===== src/rtl/rev32_sequencer_pkg.sv =====
// Shared definitions for the time-shared 32-bit bit/byte reversal unit.
package rev32_sequencer_pkg;

    localparam int unsigned DATA_W    = 32;
    localparam int unsigned LANE_W    = 8;
    localparam int unsigned NUM_LANES = DATA_W / LANE_W;

    typedef enum logic [1:0] {
        OP_REV32 = 2'b00,
        OP_REVB  = 2'b01,
        OP_BSWAP = 2'b10,
        OP_PASS  = 2'b11
    } op_t;

    typedef enum logic [1:0] {
        ST_IDLE = 2'd0,
        ST_RUN  = 2'd1,
        ST_DONE = 2'd2
    } state_t;

    function automatic logic [DATA_W-1:0] byte_swap(input logic [DATA_W-1:0] d);
        return {d[7:0], d[15:8], d[23:16], d[31:24]};
    endfunction

endpackage


===== src/rtl/rev32_sequencer_reverser8.sv =====
// Combinational 8-bit bit reverser shared across the four operand lanes.
module Reverser8 (
    input  logic [7:0] i_data,
    output logic [7:0] o_data
);

    always_comb begin
        o_data = '0;
        for (int unsigned i = 0; i < 8; i++) begin
            o_data[i] = i_data[7-i];
        end
    end

endmodule


===== src/rtl/rev32_sequencer.sv =====
// Multi-cycle 32-bit reversal unit: one byte per cycle through a single
// Reverser8 for REV32/REVB, single-cycle load for BSWAP/PASS.
module rev32_sequencer
    import rev32_sequencer_pkg::*;
(
    input  logic        clk,
    input  logic        rst_n,
    input  logic        flush,
    input  logic        in_valid,
    output logic        in_ready,
    input  logic [31:0] in_data,
    input  logic [1:0]  in_op,
    output logic        out_valid,
    input  logic        out_ready,
    output logic [31:0] out_data,
    output logic        out_zero,
    output logic        busy
);

    state_t      r_state;
    op_t         r_op;
    logic [1:0]  r_k;
    logic [31:0] r_src;
    logic [31:0] r_res;

    logic [7:0]  w_lane_in;
    logic [7:0]  w_lane_out;
    logic [1:0]  w_dst;
    logic [31:0] w_run_res;

    always_comb begin
        w_lane_in = '0;
        for (int unsigned b = 0; b < NUM_LANES; b++) begin
            if (b == 32'(r_k)) begin
                w_lane_in = r_src[b*LANE_W +: LANE_W];
            end
        end
    end

    Reverser8 u_rev8 (
        .i_data (w_lane_in),
        .o_data (w_lane_out)
    );

    // REV32 mirrors byte position as well as bit order; REVB keeps position.
    assign w_dst = (r_op == OP_REV32) ? (2'd3 - r_k) : r_k;

    always_comb begin
        w_run_res = r_res;
        for (int unsigned b = 0; b < NUM_LANES; b++) begin
            if (b == 32'(w_dst)) begin
                w_run_res[b*LANE_W +: LANE_W] = w_lane_out;
            end
        end
    end

    always_ff @(posedge clk) begin
        if (!rst_n) begin
            r_state <= ST_IDLE;
            r_op    <= OP_REV32;
            r_k     <= '0;
            r_src   <= '0;
            r_res   <= '0;
        end else if (flush) begin
            // Abort keeps res; only the sequencing state is dropped.
            r_state <= ST_IDLE;
            r_k     <= '0;
        end else begin
            case (r_state)
                ST_IDLE: begin
                    if (in_valid) begin
                        r_src <= in_data;
                        r_op  <= op_t'(in_op);
                        r_k   <= '0;
                        case (op_t'(in_op))
                            OP_BSWAP: begin
                                r_res   <= byte_swap(in_data);
                                r_state <= ST_DONE;
                            end
                            OP_PASS: begin
                                r_res   <= in_data;
                                r_state <= ST_DONE;
                            end
                            default: begin
                                r_res   <= '0;
                                r_state <= ST_RUN;
                            end
                        endcase
                    end
                end
                ST_RUN: begin
                    r_res <= w_run_res;
                    if (r_k == 2'd3) begin
                        r_state <= ST_DONE;
                    end else begin
                        r_k <= r_k + 2'd1;
                    end
                end
                ST_DONE: begin
                    if (out_ready) begin
                        r_state <= ST_IDLE;
                    end
                end
                default: r_state <= ST_IDLE;
            endcase
        end
    end

    assign in_ready  = rst_n && (r_state == ST_IDLE);
    assign out_valid = (r_state == ST_DONE);
    assign out_data  = r_res;
    assign out_zero  = (r_res == '0);
    assign busy      = (r_state != ST_IDLE);

endmodule

===== config.mk =====
export PLATFORM = asap7
export DESIGN_NAME = rev32_sequencer
export DESIGN_NICKNAME = d
export VERILOG_FILES = /design/src/rtl/rev32_sequencer_pkg.sv /design/src/rtl/rev32_sequencer_reverser8.sv /design/src/rtl/rev32_sequencer.sv
export SDC_FILE = /design/constraint.sdc
export NUM_CORES = 1
export LEC_CHECK = 0
export ABC_CLOCK_PERIOD_IN_PS = 390
export BUFFER_PORTS_ARGS = -buffer_cell BUFx2_ASAP7_75t_R
export CAP_MARGIN = 20
export CORE_UTILIZATION = 62
export CORNER = BC
export CTS_CLUSTER_SIZE = 24
export DETAILED_ROUTE_END_ITERATION = 8
export MAX_ROUTING_LAYER = M5
export PLACE_DENSITY = 0.91
export SYNTH_ARGS = -nofsm -noshare
export SYNTH_HDL_FRONTEND = slang
export SYNTH_SLANG_ARGS = --single-unit

===== constraint.sdc =====
# times in ps, capacitances in fF
create_clock -name clk -period 390 [get_ports clk]
set_input_delay 78 -clock clk [delete_from_list [all_inputs] [get_ports clk]]
set_output_delay 78 -clock clk [all_outputs]
set_load 2 [all_outputs]

==> flow_summary.toml, run 1 <==
[synth]
synthAdderAreaFrac_pct = 0
syn-mean-instance-area_sq_um = 0.120
syn_area_sq_um = 59.3
synth_comb_area_leader = "simple AND/OR/NAND/NOR gates"
synth_compound_area_share_pct = 19.0
synthArstFlopShare_pct = 0
ys.flop_type = "DFFHQNx1"
yosys.area_share.simple_pct = 37.1
synth_xor_area_share_pct = 0
syn_inst = 493
yosysMostFrequentCell = "NAND2x1"
yosys-top-cells-count = "NAND2x1, DFFHQNx1, AND2x2"
syn_nets = 532
synth.area.top_cells = "DFFHQNx1, NAND2x1, AND2x2"
ys_seq_area_share_pct = 34.4
ys_warn_count = 1
synth.ff_latch_count = 70
yosysTopAreaCell = "DFFHQNx1"
yosysUniqueCellTypes = 33
synth_top_area_share_pct = 34.4

[finish]
seqCellArea_sq_um = 20.4
num-fill-cells = 502
stdcell_area_sq_um = 65.1
drive_gt1_share_pct = 42.9
synthToLayoutAreaGrowth_pct = 9.63
antenna_cells = 0
utilization_pct = 70.8
multi_input_area_sq_um = 33.3
final_cells = 620
nNetsFinal = 584

[hold_path]
hp-class = "input port to flip-flop"
worstHoldPathCells = 3
hold_start = "out_ready"
worstHoldEndpoint = "r_state[1]$_SDFFE_PP0P_"

[timing]
worstMarginPinSlew_ps = 147
fin_crit_sh_pct = 68.7
grt_setup_unrepaired = "no"
relSlewSlack_pct = 54.1
setup_viol = 0
drv_slew = 0
tns_ps = 0
hold_viol = 0
max_freq_ghz = 3.73
fin_skew_ps = 4.10
min_period_ps = 268

[global_route]
grt_first_pass_wirelength_um = 1930
grt_pass1_vias = 3961
grt_max_degree = 47
gr-total-overflow = 0
track_usage_pct = 13.9

[floorplanning]
io_pins = 75
die-area_sq_um = 139
core_sq_um = 91.9
die_h_um = 11.8
start_util_pct = 64.6
die_width_um = 11.8
rows = 35

[clock_tree]
cts_max_path_buffers = 2
ctsResizeCount = 0
cts_tree = "done"
postCtsSetupRepairBufs = 0
numClockSinks = 70
h-tree-depth = 3
cts.clk_slew.worst_paths_ps = 25
holdBufCountCts = 0
cts_root_buffer = "BUFx2"
clock_latency_ps = 47
numCtsBuffers = 9

[critical_path]
start_kind = "flip-flop"
cp.arrival_ps = 190
crit_top_cell = "AND4x1"
cp_num_buf_inv = 1
worst_r2r_endpoint = "r_src[25]$_SDFFE_PN0P_"
r2r_cells = 5
worstSetupPathType = "flip-flop to primary output"
path_cells = "AND4x1, AND5x1, AND4x1, BUFx2"
path_delay_family = "simple AND/OR/NAND/NOR gates"
crit_required_ps = 312
cp_slowest_stage_delay_ps = 49
cp_slowest_cell = "DFFHQNx1"
reg2reg_slack_ps = 144
reg2reg_from = "r_state[0]$_SDFFE_PP0P_"
cp_max_fo = 3
endpoint_kind = "primary output"

[power_and_ir_drop]
power.density_nw_per_um2 = 10200
leakage_nw = 43.1
fin_total_pwr_mw = 0.664
ir_worst_vdd_v = 0.00277

[routing]
drc = 0
drtIter0Drc = 124
vias = 4406
ant_nets = 0
routed_wl_um = 1200
avgRoutedWirePerCell_um = 1.93
drt-vias-per-instance = 7.11
first_pass_iters = 4

[place]
gp_congestion = 0.592
portBuffers = 74
placedCellCount = 604
post_dp_cell_area_sq_um = 63.3
place_hpwl_um = 915

[outcome]
status = "completed"

[run]
drv_cap = 0
==> worst max path at each step <==
stage / depth (start not counted) / from / endpoint
5_1_grt: 4 / out_data[8]$_SDFFE_PN0P_ / out_zero
4_1_cts: 4 / out_data[8]$_SDFFE_PN0P_ / out_zero
2_1_floorplan: 3 / rst_n / in_ready
3_3_place_gp: 6 / in_op[0] / out_data[13]$_SDFFE_PN0P_
3_5_place_dp: 6 / in_op[0] / out_data[14]$_SDFFE_PN0P_
6_report: 4 / out_data[8]$_SDFFE_PN0P_ / out_zero
==> final cells by class <==
class                      count  share of cell area (%)
inverter                      40                    2.87
sequential                    70                    31.4
clock inverter                 1                   0.112
clock buffer                  15                    2.55
multi-input combinational    347                    51.2
tap                           70                    3.14
timing repair buffer          77                    8.79
==> flip-flops by register name, indices dropped and copies added, names as in the netlist <==
| register | flops |
|---|---|
| r_k | 2 |
| out_data | 32 |
| r_op | 2 |
| r_state | 2 |
| r_src | 32 |
==> placed cells by master, fill, tap and decap left out, types with 3 or more instances in the layout <==
master | Yosys | final
AO33x2 | 7 | 7
AND4x1 | 5 | 5
AND3x1 | 23 | 23
INVx2 | 3 | 3
OA211x2 | 41 | 41
OR3x1 | 32 | 31
OA21x2 | 3 | 3
AND2x2 | 65 | 65
AND3x2 | 11 | 11
AO32x1 | 3 | 3
AO21x1 | 37 | 37
DFFHQNx1 | 70 | 70
NAND2x1 | 99 | 99
AO21x2 | 3 | 3
BUFx2 | 18 | 84
AND5x1 | 4 | 4
INVx1 | 36 | 36
BUFx12 | 0 | 3
==> metal layers <==
metal	GRT usage [%]	up-vias	wire (um)
M7	-	-	0
M6	-	0	0
M4	2.89	47	156
M1	-	1779	-
M2	26.2	2249	450
M5	3.27	0	42
M3	19.9	331	547
==> per-stage QoR <==
stage          hold WS [ps]  worst slack [ps]
3_3_place_gp           47.3               107
2_1_floorplan          45.8               173
5_1_grt                45.4               116
4_1_cts                47.0               121
3_5_place_dp           47.3               104
6_report               47.7               122
==> worst reg2reg max path: stages, from the launching register on <==
cell and delay, ps:
DFFHQNx1 75, NAND2x2 13, OR3x2 62, BUFx6f 41, NAND2x1 27, OA211x2 21
==> where the power goes <==
part / switching (mW) / internal [mW] / total [mW]
combinational: 0.0706 / 0.0829 / 0.154
clock: 0.0962 / 0.0993 / 0.195
sequential: 0.0202 / 0.295 / 0.315
==> cell families after synthesis <==
logic type	after synthesis
buffers and inverters	76
AND/OR/NAND/NOR	246
AO/OA/AOI/OAI	101
flip-flops	70
No activity file was read; power rests on OpenSTA's default activity.
==> run 2: changes to the inputs <==
Settings changed: ABC_AREA set to 1, ABC_CLOCK_PERIOD_IN_PS 390 to 230, CORE_UTILIZATION 62 to 53, PLACE_DENSITY 0.91 to 0.83.
Clock period 390 ps to 230 ps, I/O delays scaled along.
==> run 2 against run 1 <==
  * Power rose by 91%
  * Register-to-register slack lost 120 ps
  * Setup slack lost 110 ps
  * Die area grew 26%
  * Final area rose by 17%
  * Combinational power is 120% higher
  * Non-clock buffer count increased by 11
  * Count of clock-buffer cells in the layout decreased by 2
  * Critical path type unchanged
  * Largest power group unchanged
==> flow_summary.toml, run 2 <==
[global_route]
track_usage_pct = 12.7
gr-total-overflow = 0
grt_use_m3_pct = 19.1
grt_first_pass_wirelength_um = 2220
m2_usage_pct = 23.0
grt_max_degree = 63
grt_pass1_vias = 4609
busiest_layer = "M2"
grtUsagem4_pct = 2.74

[critical_path]
crit_required_ps = 184
r2r_cells = 7
endpoint = "out_zero"
start_kind = "flip-flop"
endpoint_kind = "primary output"
cp_slowest_stage_delay_ps = 44
worst_r2r_endpoint = "out_data[24]$_SDFFE_PN0P_"
crit_top_cell = "AND4x1"
cp_max_fo = 2
cp_slowest_cell = "DFFHQNx1"
cp.arrival_ps = 168
reg2reg_slack_ps = 25
cp-startpoint = "out_data[24]$_SDFFE_PN0P_"
reg2reg_from = "r_state[1]$_SDFFE_PP0P_"
worstSetupPathType = "flip-flop to primary output"
path_cells = "AND4x1, AND4x1, AND2x2, BUFx2"

[synth]
synth.ff_latch_count = 70
synth.area.top_cells = "DFFHQNx1, NAND2x1, OAI21x1"
yosys-top-cells-count = "NAND2x1, OAI21x1, DFFHQNx1"
synth_top_area_share_pct = 30.5
ys_warn_count = 1
yosysUniqueCellTypes = 23
ys_seq_area_share_pct = 30.5
ys.flop_type = "DFFHQNx1"
syn_area_sq_um = 67.0
synthArstFlopShare_pct = 0
syn_inst = 586
syn_nets = 625
yosysTopAreaCell = "DFFHQNx1"
syn-mean-instance-area_sq_um = 0.114
yosysMostFrequentCell = "NAND2x1"

[timing]
drv_slew = 0
fin_skew_ps = 2.99
tns_ps = 0
grt_setup_unrepaired = "no"
worstMarginPinSlew_ps = 119
fin_crit_sh_pct = 93.1
setup_viol = 0
max_freq_ghz = 4.67
relSlewSlack_pct = 62.7
hold_viol = 0
min_period_ps = 214

[floorplanning]
die_width_um = 13.2
rows = 41
die_h_um = 13.2
die-area_sq_um = 175
start_util_pct = 54.1
core_sq_um = 124
io_pins = 75

[finish]
utilization_pct = 61.4
drive_gt1_share_pct = 25.5
final_cell_mix = "NAND2x1, OAI21x1, BUFx2"
antenna_cells = 0
layout_commonest_cell = "NAND2x1"
nNetsFinal = 689
synthToLayoutAreaGrowth_pct = 13.3
num-fill-cells = 658

[routing]
drc = 0
routed_wl_um = 1360
drtIter0Drc = 84
drt-vias-per-instance = 6.75
first_pass_iters = 4
ant_nets = 0
avgRoutedWirePerCell_um = 1.85
vias = 4976

[clock_tree]
cts.clk_slew.worst_paths_ps = 18
postCtsSetupRepairBufs = 0
cts_max_path_buffers = 2
holdBufCountCts = 0
clock_latency_ps = 48
h-tree-depth = 3
numClockSinks = 70
numCtsBuffers = 9
cts_tree = "done"
ctsResizeCount = 0
cts_root_buffer = "BUFx4"

[power_and_ir_drop]
ir_worst_vdd_v = 0.00938
power.density_nw_per_um2 = 16700
fin_total_pwr_mw = 1.27
leakage_nw = 48.0

[place]
portBuffers = 74
place_hpwl_um = 1090
gp_congestion = 0.601

[run]
drv_cap = 0

[hold_path]
hp-class = "input port to flip-flop"

[outcome]
status = "completed"
run 2: changes by cell type after synthesis, sizes merged, moves of 6 or more:
| cell | before | now |
|---|---|---|
| AND2 | 65 | 4 |
| AND3 | 34 | 65 |
| AO21 | 40 | 3 |
| AO33 | 7 | 0 |
| AOI21 | 0 | 13 |
| INV | 40 | 72 |
| NAND2 | 100 | 121 |
| NOR2 | 3 | 66 |
| OA211 | 41 | 35 |
| OAI21 | 0 | 80 |
| OR3 | 32 | 1 |
run 2: logic make-up after synthesis:
logic type | synth area share [%]
buffers and inverters | 8.90
AO/OA/AOI/OAI | 23.5
XOR/XNOR | 0.958
flip-flops | 30.5
AND/OR/NAND/NOR | 36.2
run 2: area by class of cell:
class,count,area [sq um],area share [%]
Multi-Input combinational cell,409,40.7,53.6
Sequential cell,70,20.4,26.9
Timing Repair Buffer,88,7.03,9.25
Inverter,72,3.27,4.30
Tap cell,82,2.39,3.15
Clock buffer,13,1.90,2.50
Clock inverter,3,0.248,0.326
run 2: critical path, delay by kind of cell (launching register included):
| kind | cells | cell delay, ps |
|---|---|---|
| buffers and inverters | 1 | 14 |
| AND/OR/NAND/NOR | 3 | 63 |
| flip-flops | 1 | 44 |
run 2: power breakdown:
part,switching (mW),internal (mW),total (mW)
Sequential,0.0237,0.506,0.530
Clock,0.177,0.223,0.400
Combinational,0.200,0.141,0.341
Total,0.401,0.870,1.27
run 2: worst min-delay path by stage:
stage                                  start                  endpoint  slack (ps)  cells past startpoint
global placement    out_data[8]$_SDFFE_PN0P_  out_data[8]$_SDFFE_PN0P_          48                      3
finish                            in_data[0]     r_src[0]$_SDFFE_PN0P_          20                      2
global route                     in_data[26]    r_src[26]$_SDFFE_PN0P_          17                      2
floorplan           out_data[8]$_SDFFE_PN0P_  out_data[8]$_SDFFE_PN0P_          51                      3
CTS                              in_data[26]    r_src[26]$_SDFFE_PN0P_          19                      2
detailed placement  out_data[8]$_SDFFE_PN0P_  out_data[8]$_SDFFE_PN0P_          47                      3
run 2: metrics by stage:
step | hold WS [ps] | std cells | setup WS [ps] | area (sq um)
2_1_floorplan | 50.8 | 586 | 39.6 | 67.0
3_3_place_gp | 48.1 | 721 | 29.5 | 73.8
3_5_place_dp | 47.4 | 721 | 26.2 | 73.8
4_1_cts | 19.0 | 737 | 14.4 | 75.9
5_1_grt | 16.6 | 737 | 9.70 | 75.9
6_report | 19.5 | 737 | 15.8 | 75.9
run 2: layer usage:
metal | wire length [um] | up-vias
M1 | - | 2042
M2 | 521 | 2587
M3 | 655 | 303
M4 | 150 | 44
M5 | 37 | 0
M6 | 0 | 0
M7 | 0 | -
